Note: the PDK is modified. The flow below ran on IHP SG13G2 with a modified .lib file, in which the cells' delays, pin capacitances and power were randomly rescaled. The results are therefore not those of the original IHP SG13G2. The other PDK files (.lef, .gds, wire RC) are unchanged.

<file path="config.mk">
export PLATFORM = ihp-sg13g2
export DESIGN_NAME = vtpvic
export DESIGN_NICKNAME = d
export VERILOG_FILES = /design/src/rtl/vtpvic_pkg.sv /design/src/rtl/vtpvic_prio.sv /design/src/rtl/vtpvic.sv
export SDC_FILE = /design/constraint.sdc
export NUM_CORES = 1
export LEC_CHECK = 0
export BUFFER_PORTS_ARGS = -buffer_cell sg13g2_buf_1
export CORE_MARGIN = 24
export CORE_UTILIZATION = 40
export DETAILED_ROUTE_END_ITERATION = 6
export HOLD_SLACK_MARGIN = 0.1
export LIB_FILES = /design/modified/sg13g2_stdcell_typ_1p20V_25C.lib
export PLACE_DENSITY = 0.72
export SLEW_MARGIN = 25
export SYNTH_ARGS = -nofsm -noshare
export SYNTH_HDL_FRONTEND = slang
export SYNTH_SLANG_ARGS = --single-unit
</file>
<file path="constraint.sdc">
create_clock -name wb_clk_i -period 4.5 [get_ports wb_clk_i]
set_input_delay 0.225 -clock wb_clk_i [delete_from_list [all_inputs] [get_ports wb_clk_i]]
set_output_delay 0.225 -clock wb_clk_i [all_outputs]
set_load 0.01 [all_outputs]
</file>
<file path="src/rtl/vtpvic_pkg.sv">
// Shared definitions for the vectored interrupt controller:
// CSR addresses, FSM state encoding and a ceiling-log2 helper.
package vtpvic_pkg;

  localparam logic [1:0] ADR_MASK = 2'd0;
  localparam logic [1:0] ADR_PEND = 2'd1;
  localparam logic [1:0] ADR_EDGE = 2'd2;
  localparam logic [1:0] ADR_STAT = 2'd3;

  typedef enum logic [1:0] {
    ST_IDLE = 2'd0,
    ST_REQ  = 2'd1,
    ST_ACK  = 2'd2,
    ST_HOLD = 2'd3
  } state_t;

  // Smallest r such that 2**r >= v.
  function automatic int log2c(input int v);
    int r;
    r = 0;
    for (int i = 0; i < 31; i++) begin
      if ((1 << i) < v) r = i + 1;
    end
    return r;
  endfunction

endpackage

</file>
<file path="src/rtl/vtpvic_prio.sv">
// Lowest-index-wins priority encoder: index of the first set request and
// a flag telling whether any request is set at all.
module vtpvic_prio #(
  parameter int N  = 8,
  parameter int IW = 3
) (
  input  logic [N-1:0]  req,
  output logic [IW-1:0] idx,
  output logic          any
);

  // Scan from the top down so the lowest set index is the last one written.
  always_comb begin
    idx = '0;
    any = |req;
    for (int i = N - 1; i >= 0; i--) begin
      if (req[i]) idx = IW'(i);
    end
  end

endmodule

</file>
<file path="src/rtl/vtpvic.sv">
// Vectored interrupt controller: N maskable level/edge request lines,
// fixed priority arbitration, vector delivery on a Wishbone interrupt
// acknowledge cycle, unaddressed-read passthrough and a small CSR port.
module vtpvic
  import vtpvic_pkg::*;
#(
  parameter int           N     = 8,
  parameter logic [N-1:0] EMODE = '0
) (
  input  logic            wb_clk_i,
  input  logic            wb_rst_i,
  output logic            wb_irq_o,
  output logic [15:0]     wb_dat_o,
  input  logic            wb_stb_i,
  output logic            wb_ack_o,
  input  logic            wb_una_i,
  input  logic [15:0]     rsel,
  input  logic [N*16-1:0] ivec,
  input  logic [N-1:0]    ireq,
  output logic [N-1:0]    iack,
  input  logic            csr_stb_i,
  input  logic            csr_we_i,
  input  logic [1:0]      csr_adr_i,
  input  logic [15:0]     csr_dat_i,
  output logic [15:0]     csr_dat_o,
  output logic            csr_ack_o
);

  localparam int IW = (N > 1) ? log2c(N) : 1;

  logic [N-1:0]  mask, emode, pend, pend_nx, ireq_q, hist;
  logic [N-1:0]  eff, rise, clr, w1c;
  logic [IW-1:0] nvec, nvec_nx, win;
  logic          any, deliver, una_hit, csr_go, csr_wr;
  logic [15:0]   csr_rd;
  logic          csr_unused;
  state_t        state, state_nx;

  assign eff        = pend & mask;
  assign una_hit    = wb_stb_i & wb_una_i & ~wb_ack_o;
  assign csr_go     = csr_stb_i & ~csr_ack_o;
  assign csr_wr     = csr_go & csr_we_i;
  assign wb_irq_o   = (state == ST_REQ);
  assign csr_unused = ^csr_dat_i;

  vtpvic_prio #(.N(N), .IW(IW)) u_prio (
    .req (eff),
    .idx (win),
    .any (any)
  );

  // Pending update: level lines track ireq, edge lines latch a rising edge
  // of the registered request and clear on iack or CSR write-1 (set wins).
  always_comb begin
    w1c     = (csr_wr && csr_adr_i == ADR_PEND) ? csr_dat_i[N-1:0] : '0;
    rise    = ireq_q & ~hist;
    clr     = (iack | w1c) & emode;
    pend_nx = (emode & (rise | (pend & ~clr))) | (~emode & ireq);
  end

  // Next-state logic; nvec tracks the winner until a vector strobe freezes it.
  always_comb begin
    state_nx = state;
    nvec_nx  = nvec;
    deliver  = 1'b0;
    case (state)
      ST_IDLE: begin
        nvec_nx = win;
        if (any) state_nx = ST_REQ;
      end
      ST_REQ: begin
        if (wb_stb_i) begin
          if (!wb_una_i) begin
            state_nx = ST_ACK;
            deliver  = 1'b1;
          end
        end else begin
          nvec_nx = win;
          if (!any) state_nx = ST_IDLE;
        end
      end
      ST_ACK:  state_nx = ST_HOLD;
      ST_HOLD: if (!wb_stb_i) state_nx = ST_IDLE;
      default: state_nx = ST_IDLE;
    endcase
  end

  // State, arbitration and request-history registers.
  always_ff @(posedge wb_clk_i or posedge wb_rst_i) begin
    if (wb_rst_i) begin
      state  <= ST_IDLE;
      nvec   <= '0;
      pend   <= '0;
      ireq_q <= '0;
      hist   <= '0;
    end else begin
      state  <= state_nx;
      nvec   <= nvec_nx;
      pend   <= pend_nx;
      ireq_q <= ireq;
      hist   <= ireq_q;
    end
  end

  // Bus acknowledge: one-cycle vector delivery or unaddressed-read data.
  always_ff @(posedge wb_clk_i or posedge wb_rst_i) begin
    if (wb_rst_i) begin
      wb_ack_o <= 1'b0;
      wb_dat_o <= '0;
      iack     <= '0;
    end else begin
      wb_ack_o <= deliver | una_hit;
      iack     <= deliver ? (N'(1) << nvec) : '0;
      if (deliver)      wb_dat_o <= ivec[int'(nvec) * 16 +: 16];
      else if (una_hit) wb_dat_o <= rsel;
    end
  end

  // CSR read multiplexer; bits at or above N read as zero.
  always_comb begin
    csr_rd = '0;
    case (csr_adr_i)
      ADR_MASK: csr_rd = 16'(mask);
      ADR_PEND: csr_rd = 16'(pend);
      ADR_EDGE: csr_rd = 16'(emode);
      ADR_STAT: csr_rd = {wb_irq_o, any, 10'b0, 4'(nvec)};
      default:  csr_rd = '0;
    endcase
  end

  // CSR registers, registered read data and single-pulse acknowledge.
  always_ff @(posedge wb_clk_i or posedge wb_rst_i) begin
    if (wb_rst_i) begin
      mask      <= '1;
      emode     <= EMODE;
      csr_ack_o <= 1'b0;
      csr_dat_o <= '0;
    end else begin
      csr_ack_o <= csr_go;
      if (csr_go) csr_dat_o <= csr_rd;
      if (csr_wr && csr_adr_i == ADR_MASK) mask  <= csr_dat_i[N-1:0];
      if (csr_wr && csr_adr_i == ADR_EDGE) emode <= csr_dat_i[N-1:0];
    end
  end

endmodule

</file>
<file path="ihp-sg13g2_excerpts/config.mk">
# Some lines of ihp-sg13g2/config.mk
# A value set with ?= is a default, which the design's own settings replace.
export DONT_USE_CELLS += \
sg13g2_lgcp_1 \
sg13g2_sighold \
sg13g2_slgcp_1 \
sg13g2_dfrbp_2
export IO_PLACER_V ?= Metal2
export IO_PLACER_H ?= Metal3
export CORE_MARGIN ?= 17.5
export PLACE_DENSITY ?= 0.65
export MIN_ROUTING_LAYER    ?= Metal2
export MAX_ROUTING_LAYER    ?= Metal5
</file>
<file path="ihp-sg13g2_excerpts/tech.lef">
# Some lines of ihp-sg13g2/lef/sg13g2_tech.lef
LAYER Metal1
  TYPE ROUTING ;
  DIRECTION HORIZONTAL ;
  PITCH 0.42 ;
  WIDTH 0.16 ;
END Metal1
LAYER Metal2
  TYPE ROUTING ;
  DIRECTION VERTICAL ;
  PITCH 0.48 ;
  WIDTH 0.20 ;
END Metal2
LAYER Metal3
  TYPE ROUTING ;
  DIRECTION HORIZONTAL ;
  PITCH 0.42 ;
  WIDTH 0.20 ;
END Metal3
LAYER Metal4
  TYPE ROUTING ;
  DIRECTION VERTICAL ;
  PITCH 0.48 ;
  WIDTH 0.20 ;
END Metal4
LAYER Metal5
  TYPE ROUTING ;
  DIRECTION HORIZONTAL ;
  PITCH 0.42 ;
  WIDTH 0.20 ;
END Metal5
# Some lines of ihp-sg13g2/lef/sg13g2_stdcell.lef
SITE CoreSite
  CLASS CORE ;
  SIZE 0.48 BY 3.78 ;
END CoreSite
</file>
<file path="ihp-sg13g2_excerpts/setRC.tcl">
# Some lines of ihp-sg13g2/setRC.tcl
# kohm/um and pF/um, for estimates until the routed wires are extracted.
set_layer_rc -layer Metal2 -resistance 2.53519E-03 -capacitance 1.69121E-04
set_layer_rc -layer Metal3 -resistance 1.54329E-03 -capacitance 1.82832E-04
set_layer_rc -layer Metal4 -resistance 6.31424E-04 -capacitance 1.66454E-04
set_layer_rc -layer Metal5 -resistance 6.84051E-04 -capacitance 8.57431E-05
set_wire_rc -signal -resistance 2.07259E-03 -capacitance 1.73072E-04
set_wire_rc -clock -resistance 2.48603E-03 -capacitance 1.44812E-04
</file>
<file path="ihp-sg13g2_excerpts/modified/cells.lib">
/* modified .lib (not the original values) */
/* An excerpt, not the whole library; the values are the modified ones that the flow read. It holds,
   for a selection of cell families, the type with the most instances after synthesis (run 1). It
   also covers part of the worst setup path after layout (run 1). Some of that path's arcs have
   their delay table, with only the index points near the path's slews and loads. The other tables
   are samples, cut to their first index points. Other cells, attributes and tables are omitted. */
/* /design/modified/sg13g2_stdcell_typ_1p20V_25C.lib (modified) */
library (sg13g2_stdcell_typ_1p20V_25C) {
  delay_model : table_lookup;
  capacitive_load_unit (1,pf);
  leakage_power_unit : "1pW";
  time_unit : "1ns";
  voltage_unit : "1V";
  input_threshold_pct_fall : 50;
  input_threshold_pct_rise : 50;
  nom_voltage : 1.2;
  output_threshold_pct_fall : 50;
  output_threshold_pct_rise : 50;
  slew_lower_threshold_pct_fall : 20;
  slew_lower_threshold_pct_rise : 20;
  slew_upper_threshold_pct_fall : 80;
  slew_upper_threshold_pct_rise : 80;
  power_lut_template (POWER_7x7ds1) {
    variable_1 : input_transition_time;
    variable_2 : total_output_net_capacitance;
  }
  lu_table_template (TIMING_DELAY_7x7ds1) {
    variable_1 : input_net_transition;
    variable_2 : total_output_net_capacitance;
  }
  power_lut_template (passive_POWER_7x1ds1) {
    variable_1 : input_transition_time;
  }
  cell (sg13g2_a21o_1) {
    area : 12.7008;
    cell_leakage_power : 196.287;
    pin (X) {
      direction : "output";
      function : "((A1*A2)+B1)";
      timing () {
        related_pin : "A1";
        timing_sense : positive_unate;
        timing_type : combinational;
        cell_rise (TIMING_DELAY_7x7ds1) {
          index_1 ("0.0186, 0.0966");
          index_2 ("0.001, 0.0234");
          values ( \
            "0.0977301, 0.183267", \
            "0.141138, 0.226825" \
          );
        }
      }
    }
    pin (A1) {
      direction : "input";
      capacitance : 0.00288063;
    }
    pin (A2) {
      direction : "input";
      capacitance : 0.00297578;
    }
    pin (B1) {
      direction : "input";
      capacitance : 0.00278953;
    }
  }
  cell (sg13g2_and2_1) {
    area : 9.072;
    cell_leakage_power : 217.424;
    pin (X) {
      direction : "output";
      function : "(A*B)";
      timing () {
        related_pin : "A";
        timing_sense : positive_unate;
        timing_type : combinational;
        cell_rise (TIMING_DELAY_7x7ds1) {
          index_1 ("0.0186, 0.0966");
          index_2 ("0.001, 0.0234, 0.039");
          values ( \
            "0.0570158, 0.116171, 0.153755", \
            "0.084699, 0.144691, 0.18221" \
          );
        }
      }
    }
    pin (A) {
      direction : "input";
      capacitance : 0.00345788;
    }
    pin (B) {
      direction : "input";
      capacitance : 0.00344912;
    }
  }
  cell (sg13g2_buf_1) {
    area : 7.2576;
    pin (X) {
      direction : "output";
      function : "A";
      timing () {
        related_pin : "A";
        timing_sense : positive_unate;
        timing_type : combinational;
        cell_rise (TIMING_DELAY_7x7ds1) {
          index_1 ("0.0966, 0.174, 0.3294");
          index_2 ("0.039, 0.0648, 0.108, 0.18, 0.3");
          values ( \
            "0.12344, 0.169402, 0.246415, 0.374513, 0.588128", \
            "0.13718, 0.183219, 0.260129, 0.38842, 0.601772", \
            "0.157559, 0.20339, 0.280211, 0.408378, 0.621926" \
          );
        }
      }
    }
    pin (A) {
      direction : "input";
      capacitance : 0.00208232;
    }
  }
  cell (sg13g2_buf_2) {
    area : 9.072;
    cell_leakage_power : 266.871;
    pin (X) {
      direction : "output";
      function : "A";
    }
    pin (A) {
      direction : "input";
      capacitance : 0.00240972;
    }
  }
  cell (sg13g2_dfrbpq_1) {
    area : 48.9888;
    cell_leakage_power : 898.508;
    pin (Q) {
      direction : "output";
      function : "IQ";
      timing () {
        related_pin : "CLK";
        timing_sense : non_unate;
        timing_type : rising_edge;
        cell_rise (TIMING_DELAY_7x7ds1) {
          index_1 ("0.0186, 0.0966, 0.174");
          index_2 ("0.0234, 0.039, 0.0648, 0.108");
          values ( \
            "0.15952, 0.190708, 0.242454, 0.328524", \
            "0.186985, 0.218256, 0.269745, 0.355872", \
            "0.20538, 0.236643, 0.288124, 0.374224" \
          );
        }
      }
    }
    pin (CLK) {
      direction : "input";
      capacitance : 0.00340671;
      internal_power () {
        rise_power (passive_POWER_7x1ds1) {
          index_1 ("0.0186, 0.0966, 0.174");
          values ( \
            "0.00607574, 0.00586328, 0.00587779" \
          );
        }
      }
    }
    pin (D) {
      direction : "input";
      capacitance : 0.00174613;
    }
    pin (RESET_B) {
      direction : "input";
      capacitance : 0.00625659;
    }
    ff (IQ,IQN) {
      clear : "RESET_B'";
      clocked_on : "CLK";
      next_state : "D";
    }
  }
  cell (sg13g2_inv_1) {
    area : 5.4432;
    cell_leakage_power : 110.256;
    pin (Y) {
      direction : "output";
      function : "!(A)";
      timing () {
        related_pin : "A";
        timing_sense : negative_unate;
        timing_type : combinational;
        cell_rise (TIMING_DELAY_7x7ds1) {
          index_1 ("0.0186, 0.0966");
          index_2 ("0.001, 0.0234, 0.039");
          values ( \
            "0.01748, 0.0721624, 0.108916", \
            "0.0338584, 0.108272, 0.146491" \
          );
        }
      }
    }
    pin (A) {
      direction : "input";
      capacitance : 0.00392841;
    }
  }
  cell (sg13g2_mux2_1) {
    area : 18.144;
    pin (X) {
      direction : "output";
      function : "(!S*A0)+(S*A1)";
      timing () {
        related_pin : "A1";
        timing_sense : positive_unate;
        timing_type : combinational;
        cell_fall (TIMING_DELAY_7x7ds1) {
          index_1 ("0.0186, 0.0966");
          index_2 ("0.001, 0.0234, 0.039");
          values ( \
            "0.0766249, 0.135697, 0.165335", \
            "0.101653, 0.161505, 0.191298" \
          );
        }
      }
    }
    pin (A0) {
      direction : "input";
      capacitance : 0.00372594;
    }
    pin (A1) {
      direction : "input";
      capacitance : 0.00386538;
    }
    pin (S) {
      direction : "input";
      capacitance : 0.00676742;
    }
  }
  cell (sg13g2_mux4_1) {
    area : 38.1024;
    cell_leakage_power : 492.874;
    pin (X) {
      direction : "output";
      function : "(A0*(!S0*!S1))+(A1*(S0*!S1))+(A2*(!S0*S1))+(A3*(S0*S1))";
      internal_power () {
        related_pin : "S1";
        rise_power (POWER_7x7ds1) {
          index_1 ("0.0186, 0.0966, 0.174");
          index_2 ("0.001, 0.0234, 0.039");
          values ( \
            "0.00513116, 0.00533761, 0.00536915", \
            "0.00533361, 0.00558367, 0.00560009", \
            "0.00552126, 0.00571038, 0.00576006" \
          );
        }
      }
    }
    pin (A0) {
      direction : "input";
      capacitance : 0.00372842;
    }
    pin (A1) {
      direction : "input";
      capacitance : 0.00369805;
    }
    pin (A2) {
      direction : "input";
      capacitance : 0.00372661;
    }
    pin (A3) {
      direction : "input";
      capacitance : 0.00380937;
    }
    pin (S0) {
      direction : "input";
      capacitance : 0.0110534;
    }
    pin (S1) {
      direction : "input";
      capacitance : 0.00672419;
    }
  }
  cell (sg13g2_nand2_1) {
    area : 7.2576;
    cell_leakage_power : 108.869;
    pin (Y) {
      direction : "output";
      function : "!(A*B)";
      timing () {
        related_pin : "B";
        timing_sense : negative_unate;
        timing_type : combinational;
        cell_rise (TIMING_DELAY_7x7ds1) {
          index_1 ("0.0186, 0.0966");
          index_2 ("0.001, 0.0234");
          values ( \
            "0.017741, 0.0604588", \
            "0.0349985, 0.0894269" \
          );
        }
      }
      internal_power () {
        related_pin : "B";
        rise_power (POWER_7x7ds1) {
          index_1 ("0.0186, 0.0966, 0.174");
          index_2 ("0.001, 0.0234");
          values ( \
            "0.00159206, 0.00171248", \
            "0.00146756, 0.00160138", \
            "0.00156251, 0.00155105" \
          );
        }
      }
    }
    pin (A) {
      direction : "input";
      capacitance : 0.00268391;
    }
    pin (B) {
      direction : "input";
      capacitance : 0.00276965;
    }
  }
  cell (sg13g2_nand3_1) {
    area : 9.072;
    pin (Y) {
      direction : "output";
      function : "!(A*B*C)";
      timing () {
        related_pin : "A";
        timing_sense : negative_unate;
        timing_type : combinational;
        cell_fall (TIMING_DELAY_7x7ds1) {
          index_1 ("0.0186, 0.0966");
          index_2 ("0.001, 0.0234");
          values ( \
            "0.0294328, 0.120763", \
            "0.0465118, 0.145444" \
          );
        }
      }
    }
    pin (A) {
      direction : "input";
      capacitance : 0.00267819;
    }
    pin (B) {
      direction : "input";
      capacitance : 0.00279883;
    }
    pin (C) {
      direction : "input";
      capacitance : 0.00277063;
    }
  }
  cell (sg13g2_nor2_1) {
    area : 7.2576;
    cell_leakage_power : 122.727;
    pin (Y) {
      direction : "output";
      function : "!(A+B)";
      timing () {
        related_pin : "A";
        timing_sense : negative_unate;
        timing_type : combinational;
        cell_rise (TIMING_DELAY_7x7ds1) {
          index_1 ("0.0186, 0.0966, 0.174");
          index_2 ("0.001, 0.0234");
          values ( \
            "0.0281051, 0.115854", \
            "0.0439591, 0.136707", \
            "0.0525736, 0.154901" \
          );
        }
      }
    }
    pin (A) {
      direction : "input";
      capacitance : 0.00431777;
    }
    pin (B) {
      direction : "input";
      capacitance : 0.00414507;
    }
  }
  cell (sg13g2_o21ai_1) {
    area : 9.072;
    cell_leakage_power : 122.841;
    pin (Y) {
      direction : "output";
      function : "!((A1+A2)*B1)";
      timing () {
        related_pin : "A1";
        timing_sense : negative_unate;
        timing_type : combinational;
        cell_rise (TIMING_DELAY_7x7ds1) {
          index_1 ("0.0186, 0.0966, 0.174");
          index_2 ("0.001, 0.0234, 0.039");
          values ( \
            "0.0782046, 0.261644, 0.387251", \
            "0.111558, 0.299557, 0.425496", \
            "0.133244, 0.332005, 0.458405" \
          );
        }
      }
    }
    pin (A1) {
      direction : "input";
      capacitance : 0.00438302;
    }
    pin (A2) {
      direction : "input";
      capacitance : 0.00434278;
    }
    pin (B1) {
      direction : "input";
      capacitance : 0.00417252;
    }
  }
  cell (sg13g2_or4_1) {
    area : 14.5152;
    cell_leakage_power : 125.35;
    pin (X) {
      direction : "output";
      function : "(A+B+C+D)";
      timing () {
        related_pin : "A";
        timing_sense : positive_unate;
        timing_type : combinational;
        cell_rise (TIMING_DELAY_7x7ds1) {
          index_1 ("0.0186, 0.0966, 0.174");
          index_2 ("0.001, 0.0234");
          values ( \
            "0.074305, 0.15091", \
            "0.121693, 0.19813", \
            "0.154439, 0.232234" \
          );
        }
      }
    }
    pin (A) {
      direction : "input";
      capacitance : 0.00243258;
    }
    pin (B) {
      direction : "input";
      capacitance : 0.00234732;
    }
    pin (C) {
      direction : "input";
      capacitance : 0.00231653;
    }
    pin (D) {
      direction : "input";
      capacitance : 0.00223935;
    }
  }
  cell (sg13g2_tielo) {
    area : 7.2576;
    cell_leakage_power : 78.6733;
    pin (L_LO) {
      direction : "output";
      function : "0";
    }
  }
}
</file>
The following results are with the modified .lib, not the original.
# == After elaboration in Yosys (flattened, before gate mapping) ==
# Index checks and enable logic that the tools add are counted.
# op_classes
eq_ne,11
shifts,2
mux,24
bitwise,19
reduce_logical,10
# ops
operator,count
$shiftx 128x8->16,1
$pmux 16 s4,1
$and 8x8->8,6
$mux 16,2
$mux 3,9
$not 8->8,3
$or 8x8->8,3
$mux 8,2
$mux 2,5
$eq 2x2->1 const B,4
$pmux 2 s4,1
$reduce_or 8->1,1
$shl 1x3->8 const A,1
$ne 2x2->1 const B,3
$ne 3x3->1 const B,2
$pmux 3 s2,1
$and 1x1->1,4
$eq 2x1->1 const B,2
$logic_not 2->1,2
$reduce_and 4->1,1
$reduce_bool 2->1,2
$logic_and 1x1->1,3
$mux 1,3
$not 1->1,2
2 further kinds,2
# word_totals
register_bits,87
in_bits,176
out_inout_bits,43
wordCells,78

# == Logic depth before layout (Yosys ltp) ==
# Gate-level depths: netlist (run 1).
# logic_depth
word_depth,12
mapped_depth,7

# == Cells and area by module ==
# A second synthesis (run 1) with hierarchy kept.
# hier_totals
hier_cells,425
hier_area_um2,8366.5
# by_module_without_submodules
mod,n_inst,cells_each,area_each_um2,seq_area_each_um2
vtpvic,1,409,8226.8,3968.1
vtpvic_prio,1,16,139.7,0.0

# == Worst setup path after synthesis (run 1) ==
# Ideal clock, no wire load.
# synth_timing
path_type,input-to-reg
start,in csr_adr_i[1]
end,reg emode[0]
setup_ps,86
t_arrival_ps,737
slack_ps,3677
stages,5
path_buffers,3
cell_sequence,buf_2 > buf_2 > and4_1 > buf_2 > mux2_1
# synth_via
elab_chain_cells,2
# synth_lines
element,line,text
start: declaration,vtpvic.sv:23,"input logic [1:0] csr_adr_i,"
$eq 2x2->1,vtpvic.sv:142,if (csr_wr && csr_adr_i == ADR_EDGE) emode <= csr_dat_i[N-1:0];
$logic_and 1x1->1,vtpvic.sv:142,
end signal: assignment,vtpvic.sv:142,
end: declaration,vtpvic.sv:31,"logic [N-1:0] mask, emode, pend, pend_nx, ireq_q, hist;"
# Every way passes these cells.
# A chain may end at the register's enable or synchronous reset.

# == Worst setup path in the final report (run 1) ==
# layout_timing
start,reg nvec[0]
end,reg wb_dat_o[10]
# layout_via
elab_chain_cells,2
# layout_lines
element,line,text
start: declaration,vtpvic.sv:33,"logic [IW-1:0] nvec, nvec_nx, win;"
start signal: assignment,vtpvic.sv:98,nvec <= nvec_nx;
$shiftx 128x8->16,vtpvic.sv:114,if (deliver) wb_dat_o <= ivec[int'(nvec) * 16 +: 16];
$mux 16,vtpvic.sv:114,
end signal: assignment,vtpvic.sv:114,
end signal: assignment,vtpvic.sv:115,else if (una_hit) wb_dat_o <= rsel;
end: declaration,vtpvic.sv:13,"output logic [15:0] wb_dat_o,"
# Every way passes these cells.

# == Cells and area after synthesis (run 1), for the excerpt's cell types ==
# synth_cells_by_type
lib_cell,count,area_um2
dfrbpq_1,81,3968.1
nand2_1,48,348.4
mux4_1,35,1333.6
o21ai_1,34,308.4
mux2_1,33,598.8
nand3_1,18,163.3
inv_1,18,98.0
nor2_1,16,116.1
buf_2,15,136.1
buf_1,14,101.6
and2_1,11,99.8
a21o_1,9,114.3
or4_1,1,14.5
tielo,1,7.3
other types (16),76,885.4
total,410,8293.5

# == Worst setup path after layout (run 1), arc by arc ==
# Extracted parasitics: loads include the wires, and delays are computed at the effective capacitance, not at the whole load.
# layout_path_start
path_type,reg-to-reg
launch_clk_at_ns,0.1683
# layout_arcs
lib_cell,pins,edges,input_wire_delay_ns,input_slew_ns,load_cap_pF,cell_delay_ns,out_arrival_ns
dfrbpq_1,CLK->Q,rise->rise,0.0000,0.0166,0.0430,0.1977,0.3660
buf_1,A->X,rise->rise,0.0010,0.1291,0.0611,0.1680,0.5349
buf_1,A->X,rise->rise,0.0009,0.1618,0.0640,0.1792,0.7149
buf_1,A->X,rise->rise,0.0006,0.1695,0.1085,0.2588,0.9743
buf_1,A->X,rise->rise,0.0022,0.2837,0.0945,0.2495,1.2259
mux4_1,S0->X,rise->fall,0.0011,0.2477,0.0074,0.2374,1.4644
mux2_1,A1->X,fall->fall,0.0001,0.0424,0.0037,0.0914,1.5559
nand2_1,B->Y,fall->rise,0.0000,0.0292,0.0032,0.0245,1.5804
nand3_1,A->Y,rise->fall,0.0000,0.0198,0.0027,0.0367,1.6171
# layout_path_end
t_arrival_ns,1.6171
required_time_ns,4.5881
slack_ns,2.9710

The following results are with the modified .lib, not the original.
==> reports/qor.txt, run 1 <==
Grt ovf -> 0
Well-tap cell count -> 0
Port bufs -> 204
GRT Overall Usage -> 0.0777
Sw Share -> 0.313
Worst-Skew Late Latency -> 0.17 ns
Slew margin rel. -> 0.870
Final worst slack -> 2.97 ns
Wl on Metal2 -> 9950 um
Clock root cell -> buf_8
Total clock sinks -> 81
Routed WL -> 21,000 um
Via/cell ratio -> 5.94
Power per cell area -> 207 nW/um^2
Pin count of the biggest net entering global routing -> 17
Bufs and invs on worst path -> 4
Post-route ant nets -> 0
Max rail drop VDD -> 2520 uV
Metal3 Wirelength -> 10,700 um
Deepest clock path buffer count -> 2
Placer Congestion -> 0.636
Run status -> complete, but fails checks
Min-Delay Path Class -> input port to flip-flop
Unrepaired setup endpoints after global routing -> no
ANT cells -> 0
Die Y -> 192 um
CP top delay family -> buffers and inverters
CTS clk-pin slew, worst paths -> 0.02 ns
P_int -> 1.53 mW
Top-area cell type share of the netlist area -> 0.478
Layout area overhead -> 29.6%
Final nets -> 820
Dpl ws -> 2.96 ns
Netlist Area Pre-Place -> 8290 um^2
DP Area -> 9720 um^2
Crit path capture type -> flip-flop
Max Clock Skew -> 0.0113 ns
Top_reg_cell synth -> dfrbpq_1
Die Width -> 192 um
Sequential fraction of design power -> 0.329
Detailed-placement wirelength estimate -> 18,000 um
Synth warn -> 1
CTS tree -> done
Avg WL per Cell -> 32.0 um
DR DRC count -> 0
Vias in the first global route -> 4,317
Clock network fraction of total power -> 0.362
Max-fanout violation count -> 1
Cell taking the most area after synthesis -> dfrbpq_1
Count leader, synth -> dfrbpq_1
Sequential area share after synthesis -> 0.478
Drt pass-1 iters -> 4
Switch Pwr -> 0.697 mW
Max stage delay on crit path -> 0.26 ns
Slew @ Worst Pin -> 0.327 ns
Final Cycle Share -> 0.340
Total die area -> 36,900 um^2
Design area -> 10,700 um^2
Initial antenna violation count -> 0
Critical Path Fanout Max -> 8
Worst Path Arrival -> 1.62 ns
Core region area -> 20,100 um^2
Most numerous cell on the critical path -> buf_1
Synth top area cells -> dfrbpq_1, mux4_1, mux2_1, nand2_1, o21ai_1
Cells after Synth -> 410
# Max-Cap Violations -> 0
Global-route wire length before repair -> 31,400 um
DR WL Metal4 -> 322 um
Synth cell count leaders -> dfrbpq_1, nand2_1, mux4_1
Peak Freq -> 0.654 GHz
Comb power frac -> 0.309
CP Launch Type -> flip-flop
Htree depth -> 4
Number of DRC markers after the initial detailed-route iteration -> 179
Min Tclk post-route -> 1.53 ns
Vias -> 3,900
CTS Buf Count -> 17
Io pins -> 219
CP max-delay cell -> buf_1
CP Class -> flip-flop to flip-flop
FF+latch count, synth -> 81
Final Setup Violations -> 0
Worst path required time -> 4.59 ns
Pleak -> 908 nW
Share of cells above drive strength 1 -> 0.0685
Fin util -> 0.535
Fin. Hold Viols -> 0
Mapped Avg Cell Area -> 20.2 um^2
Initial Util -> 0.413
Final Max Tran Viols -> 0
Critical Path, Cell by Cell -> buf_1, buf_1, buf_1, buf_1, mux4_1, mux2_1, nand2_1, nand3_1
Failing checks -> fanout limit
Setup_tns -> 0 ns
Rows -> 37
Yosys cell types -> 30
power groups by stage:
stage | clock [mW] | sequential [mW] | combinational, mW
after floorplan | 0 | 0.719 | 0.527
after global placement | 0 | 0.727 | 0.671
after detailed placement | 0 | 0.735 | 0.687
after CTS | 0.818 | 0.733 | 0.690
after global routing | 0.851 | 0.749 | 0.751
final | 0.807 | 0.732 | 0.688
placed cells by master, fill, tap and decap left out, types with 16 or more instances in the layout:
| cell type | instances |
|---|---|
| nand3_1 | 18 |
| mux2_1 | 33 |
| inv_1 | 18 |
| nand2_1 | 48 |
| mux4_1 | 35 |
| buf_16 | 16 |
| o21ai_1 | 34 |
| nor2_1 | 16 |
| nand2b_1 | 30 |
| buf_1 | 242 |
| dfrbpq_1 | 81 |
state kept, by name (all words and copies together) (netlist names):
register / cells
wb_dat_o: 16
csr_dat_o: 10
emode: 8
hist: 8
iack: 8
ireq_q: 8
mask: 8
pend: 8
nvec: 3
state: 2
csr_ack_o: 1
wb_ack_o: 1
metal layers:
metal / vias up / GRT usage / part of all wire
Metal1: 2043 / - / -
Metal2: 1782 / 0.177 / 0.47
Metal3: 69 / 0.137 / 0.51
Metal4: 6 / 0.000366 / 0.015
Metal5: - / 0 / 0.00086
final cells by class:
| type | count | area (um^2) |
|---|---|---|
| Fill cell | 1080 | 9320 |
| Sequential cell | 81 | 3970 |
| Inverter | 20 | 123 |
| Timing Repair Buffer | 246 | 1820 |
| Multi-Input combinational cell | 272 | 3820 |
| Clock buffer | 32 | 967 |
| Tie cell | 6 | 43.5 |
kinds of logic (layout without fill, tap and decap cells):
logic type | Yosys count | after routing | synth area share
AOI/OAI and AO/OA | 65 | 65 | 0.0847
buffers and inverters | 56 | 298 | 0.0595
DFF | 81 | 81 | 0.478
muxes | 68 | 68 | 0.233
other | 1 | 6 | 0.000875
and+or+nand+nor | 139 | 139 | 0.144
metrics by stage:
stage	power, mW	std cells	hold WS (ns)
final	2.23	657	0.123
after global routing	2.35	657	0.113
after CTS	2.24	653	0.108
after detailed placement	1.42	621	0.142
after global placement	1.40	621	0.140
after floorplan	1.25	415	0.138
path summary, 6_finish.rpt:
path | endpoint | cells after the start | slack [ns] | from
setup / recovery | wb_dat_o[10] | 8 | 2.97 | nvec[0]
hold / removal | ireq_q[6] | 1 | 0.12 | ireq[6]
setup reg to reg | wb_dat_o[10] | 8 | 2.97 | nvec[0]
hold reg to reg | hist[6] | 0 | 0.14 | ireq_q[6]
max in group asynchronous | iack[3] | 6 | 3.55 | wb_rst_i
min in group asynchronous | hist[5] | 2 | 0.28 | wb_rst_i
repair_timing:
item	4_1_cts	5_1_grt
gates resized for setup	0	0
hold buffers	0	4
endpoints found under the hold margin	0	4
setup buffers	0	0
Power figures use the tool's default switching activity.
==> inputs of run 2 (changes only) <==
Settings changed: PLACE_DENSITY 0.72 to 0.75.
Clock period 4.5 ns to 1.25 ns, I/O delays scaled along.
The following results are with the modified .lib, not the original.
==> run 2 against run 1 <==
  * The run still ends with fanout limit unresolved
  * Clock-buffer cell count unchanged
  * Via count up 6.6%
  * First-iteration DRC count up 40%
  * Non-clock buffer count up 38
  * Die area unchanged
  * Clock power rose to 3.6 times the previous value
  * Sequential power rose to 3.7 times the previous value
  * Sequential cell count unchanged
  * Highest routed layer is now Metal4
==> reports/qor.txt, run 2 (synthesis results as in run 1) <==
Share of cells above drive strength 1 -> 0.0791
Number of flip-flops under the largest register name -> 16
Post-route ant nets -> 0
CTS tree -> done
Final nets -> 858
Total clock sinks -> 81
Initial antenna violation count -> 0
Setup_tns -> 0 ns
Power per cell area -> 720 nW/um^2
CTS clk-pin slew, worst paths -> 0.02 ns
Global-route wire length before repair -> 33,500 um
DR DRC count -> 0
# Max-Cap Violations -> 0
Drt pass-1 iters -> 5
Leading registers by flop count -> wb_dat_o (16), csr_dat_o (10)
PostCTS Resize Cnt -> 0
Port bufs -> 204
Placer Congestion -> 0.629
Avg WL per Cell -> 32.3 um
Max Clock Skew -> 0.00263 ns
Design area -> 11,300 um^2
Die Y -> 192 um
Grt ovf -> 0
Routed WL -> 22,400 um
Failing checks -> fanout limit
Initial Util -> 0.413
Post-CTS Hold Buffers -> 34
Worst Path Arrival -> 1.17 ns
Run status -> complete, but fails checks
CP Launch Type -> flip-flop
Worst-Skew Late Latency -> 0.17 ns
Final Cycle Share -> 0.869
Detailed-placement wirelength estimate -> 18,300 um
Vias -> 4,159
Most frequent cells in the layout -> buf_1, dfrbpq_1, nand2_1
Critical Path Fanout Max -> 8
Post-CTS Setup Bufs -> 0
Slew @ Worst Pin -> 0.298 ns
Largest register by flop count -> wb_dat_o
Final worst slack -> 0.163 ns
Rows -> 37
Max rail drop VDD -> 22,800 uV
Pin count of the biggest net entering global routing -> 17
Number of DRC markers after the initial detailed-route iteration -> 250
Final Setup Violations -> 0
Deepest clock path buffer count -> 2
Pleak -> 885 nW
Worst hold slack -> 0.108 ns
Well-tap cell count -> 0
Unrepaired setup endpoints after global routing -> no
Worst path required time -> 1.34 ns
Io pins -> 219
Fin. Hold Viols -> 0
Slew margin rel. -> 0.881
CTS Buf Count -> 17
CP Class -> flip-flop to flip-flop
Fin util -> 0.565
Layout area overhead -> 36.7%
Dpl ws -> 0.321 ns
Max-fanout violation count -> 1
DP Area -> 9810 um^2
Final Max Tran Viols -> 0
Htree depth -> 4
Min Tclk post-route -> 1.09 ns
Crit path capture type -> flip-flop
GRT Overall Usage -> 0.0826
Vias in the first global route -> 4,538
Min-Delay Path Class -> input port to async pin
Peak Freq -> 0.920 GHz
Via/cell ratio -> 5.98
Commonest non-fill, non-tap cell in the layout -> buf_1
ANT cells -> 0
Total die area -> 36,900 um^2
Core region area -> 20,100 um^2
Die Width -> 192 um
Clock root cell -> buf_8
-- run 2: cell count changes in the layout (fill, tap and decap cells not counted) --
cell,before,now
buf_2,0,5
inv_1,18,17
dlygate4sd3_1,4,34
buf_4,15,19
inv_2,1,2
buf_1,242,241
-- run 2: final cells by class --
| cell class | count | area [um^2] |
|---|---|---|
| tie cells | 6 | 43.5 |
| flip-flops and latches | 81 | 3970 |
| fillers | 1030 | 8740 |
| clock buffers | 32 | 967 |
| repair buffers | 284 | 2410 |
| multi-input cells | 272 | 3820 |
| inverters | 20 | 125 |
-- run 2: path summary, 6_finish.rpt --
check                                 to       from  slack, ns  cells after the start
max                          wb_dat_o[7]    nvec[1]       0.16                      6
min                              iack[2]   wb_rst_i       0.11                      2
min reg2reg                      hist[7]  ireq_q[7]       0.14                      0
max reg2reg                  wb_dat_o[7]    nvec[1]       0.16                      6
max in group asynchronous  csr_dat_o[14]   wb_rst_i       0.79                      4
min in group wb_clk_i            iack[5]   wb_una_i       0.13                      4
-- run 2: worst max-delay path: stages (launching register included) --
cell,delay [ns]
dfrbpq_1,0.31
buf_2,0.12
buf_2,0.11
mux2_1,0.14
nand2_1,0.03
nand3_1,0.04
dlygate4sd3_1,0.24
-- run 2: power by group --
| part | switching, mW | internal, mW |
|---|---|---|
| Clock | 0.919 | 2.00 |
| Combinational | 1.30 | 1.26 |
| Sequential | 0.354 | 2.33 |
| Total | 2.57 | 5.59 |
-- run 2: per-layer routing --
| layer | wire length, um | vias to the layer above | part of all wire | global-route usage |
|---|---|---|---|---|
| Metal5 | 0 | - | 0 | 0 |
| Metal4 | 630 | 0 | 0.028 | 0.00268 |
| Metal3 | 11300 | 105 | 0.50 | 0.145 |
| Metal2 | 10500 | 1949 | 0.47 | 0.187 |
| Metal1 | - | 2105 | - | - |
-- run 2: stage by stage --
step / power [mW] / cells
after floorplan: 4.48 / 415
final: 8.17 / 695
after global routing: 8.58 / 695
after CTS: 8.20 / 695
after detailed placement: 5.16 / 629
after global placement: 5.09 / 629
==> inputs of run 3 (changes only) <==
Settings changed: ABC_AREA set to 1, PLACE_DENSITY 0.75 to 0.73, RECOVER_POWER set to 50, SYNTH_HIERARCHICAL set to 1.
The following results are with the modified .lib, not the original.
==> run 3 against run 2 <==
  * Synthesized area up 16%
  * Setup slack better by 0.19 ns
  * Critical endpoint is now wb_dat_o[10]
  * Power up 6.8%
  * The run still ends with fanout limit unresolved
  * Register-to-register slack better by 0.19 ns
  * Final cell count up 56%
  * Wire length up 12%
==> reports/qor.txt, run 3 <==
Run status -> complete, but fails checks
Failing checks -> fanout limit
CTS tree -> done
GRT Overall Usage -> 0.0801
FF+latch count, synth -> 81
Routed WL -> 25,100 um
Drt pass-1 iters -> 4
Critical R2R Launch -> state[1]
PostCTS Resize Cnt -> 0
Final worst slack -> 0.351 ns
Most numerous cell on the critical path -> buf_1
Number of DRC markers after the initial detailed-route iteration -> 201
Synth warn -> 4
CP top delay family -> simple AND/OR/NAND/NOR gates
CTS Buf Count -> 17
Io pins -> 219
Bufs and invs on worst path -> 3
Port bufs -> 204
Number of flip-flops under the largest register name -> 16
Mapped Avg Cell Area -> 12.0 um^2
Post-route ant nets -> 0
Layout area overhead -> 29.7%
Die Y -> 203 um
CP Launch Type -> flip-flop
Fin. Hold Viols -> 0
Metal3 Wirelength -> 12,500 um
CP Class -> flip-flop to flip-flop
Largest register by flop count -> wb_dat_o
Worst path required time -> 1.34 ns
Final nets -> 1,246
Avg WL per Cell -> 23.2 um
Most frequent cells in the layout -> buf_1, nand2_1, inv_1
Htree depth -> 4
Rows -> 40
Initial Util -> 0.411
CTS clk-pin slew, worst paths -> 0.02 ns
Synth cell count leaders -> nand2_1, inv_1, nand3_1
P_int -> 5.39 mW
Slew @ Worst Pin -> 0.246 ns
Crit path capture type -> flip-flop
Global-route wire length before repair -> 37,900 um
Cells after Synth -> 802
Max stage delay on crit path -> 0.18 ns
Unrepaired setup endpoints after global routing -> no
Sw Share -> 0.382
Commonest non-fill, non-tap cell in the layout -> buf_1
Detailed-placement wirelength estimate -> 21,200 um
Pin count of the biggest net entering global routing -> 17
Setup_tns -> 0 ns
Pleak -> 1030 nW
Die Width -> 203 um
Critical Path, Cell by Cell -> inv_4, nand2_2, nor2_2, nor2b_1, buf_1, buf_1, nand2b_1, nor2b_2
Max rail drop VDD -> 13,300 uV
Total die area -> 41,200 um^2
Worst-Skew Late Latency -> 0.18 ns
Slew margin rel. -> 0.902
Hold path startpoint -> rsel[9]
Dpl ws -> 0.360 ns
Power per cell area -> 700 nW/um^2
Clock network fraction of total power -> 0.334
Vias in the first global route -> 5,806
Synth top area cells -> dfrbpq_1, nand2_1, nand3_1, nor2_1, inv_1
Share of cells above drive strength 1 -> 0.0591
Max-fanout violation count -> 1
DR DRC count -> 0
ANT cells -> 0
Final Max Tran Viols -> 0
Cell taking the most area after synthesis -> dfrbpq_1
Worst Path Arrival -> 0.99 ns
Max Clock Skew -> 0.00888 ns
DR WL Metal4 -> 258 um
CP max-delay cell -> nor2b_1
Grt ovf -> 0
Final Cycle Share -> 0.719
Count leader, synth -> nand2_1
CP startpoint -> state[1]
Peak Freq -> 1.11 GHz
Top_reg_cell synth -> dfrbpq_1
Via/cell ratio -> 5.02
Core region area -> 23,400 um^2
Sequential area share after synthesis -> 0.413
Well-tap cell count -> 0
Initial antenna violation count -> 0
Critical Path Fanout Max -> 8
Switch Pwr -> 3.33 mW
Total clock sinks -> 81
Leading registers by flop count -> wb_dat_o (16), csr_dat_o (10)
Sequential fraction of design power -> 0.300
Min-Delay Path Class -> input port to flip-flop
Deepest clock path buffer count -> 2
Top-area cell type share of the netlist area -> 0.413
Vias -> 5,436
Placer Congestion -> 0.618
Comb power frac -> 0.365
# Max-Cap Violations -> 0
Yosys cell types -> 27
Final Setup Violations -> 0
Clock root cell -> buf_8
Min Tclk post-route -> 0.899 ns
Wl on Metal2 -> 12,300 um
Netlist Area Pre-Place -> 9610 um^2
[run 3: cell count changes in the layout (fill, tap and decap cells not counted), sizes merged, moves of 25 or more]
cell	before	now
nand2	48	239
inv	20	123
nand3	18	99
nor2	16	96
nor2b	3	46
mux4	35	0
mux2	33	2
o21ai	34	9
[run 3: cells by family after synthesis]
family | after synthesis | share of synthesized area
AND/OR/NAND/NOR | 523 | 0.441
buffers and inverters | 163 | 0.110
flip-flops | 81 | 0.413
AO/OA/AOI/OAI | 31 | 0.0300
multiplexers | 2 | 0.00378
XOR/XNOR | 1 | 0.00151
other | 1 | 0.000755
[run 3: power groups by stage]
stage	clock network [mW]	registers, mW	logic, mW
2_1_floorplan	0	2.61	2.15
3_3_place_gp	0	2.62	3.12
3_5_place_dp	0	2.63	3.16
4_1_cts	2.96	2.63	3.21
5_1_grt	3.06	2.68	3.64
6_report	2.91	2.62	3.19
[run 3: metrics by stage]
stage | cell area, um^2 | std cells | hold slack [ns] | util | power (mW)
6_report | 12500 | 1083 | 0.130 | 0.533 | 8.72
2_1_floorplan | 9650 | 807 | 0.0857 | - | 4.76
4_1_cts | 12500 | 1083 | 0.121 | 0.533 | 8.81
3_5_place_dp | 11200 | 1035 | 0.124 | 0.481 | 5.80
3_3_place_gp | 11200 | 1035 | 0.124 | 0.481 | 5.74
5_1_grt | 12500 | 1083 | 0.131 | 0.533 | 9.38
[run 3: path summary, 6_finish.rpt]
path | cells after the start | end | slack [ns]
max | 8 | wb_dat_o[10] | 0.35
min | 6 | wb_dat_o[9] | 0.13
max reg2reg | 8 | wb_dat_o[10] | 0.35
min reg2reg | 0 | hist[3] | 0.15
max in group asynchronous | 5 | mask[4] | 0.75
min in group asynchronous | 3 | nvec[2] | 0.23
[run 3: final cells by class]
cell class | count | area, um^2
clock buffers | 32 | 967
tie cells | 6 | 43.5
inverters | 123 | 702
repair buffers | 284 | 2210
flip-flops and latches | 81 | 3970
fillers | 1419 | 10900
multi-input cells | 557 | 4580
[run 3: layer usage]
metal   up-vias  global-route usage  share of wire
Metal1     3030                   -              -
Metal2     2351               0.182           0.49
Metal3       55               0.142           0.50
Metal4        0                   0          0.010
Metal5        -                   0              0
[run 3: worst min-delay path, cell delays in order]
cell	delay (ns)
buf_1	0.03
nor2b_1	0.06
nor2_1	0.02
nand2_1	0.03
nor2b_1	0.03
nor2_2	0.02
[run 3: repair_timing]
| action | CTS | global route |
|---|---|---|
| setup buffers | 0 | 0 |
| setup endpoints to repair | 0 | 0 |
| hold endpoints to repair | 32 | 0 |
| hold buffers | 16 | 0 |
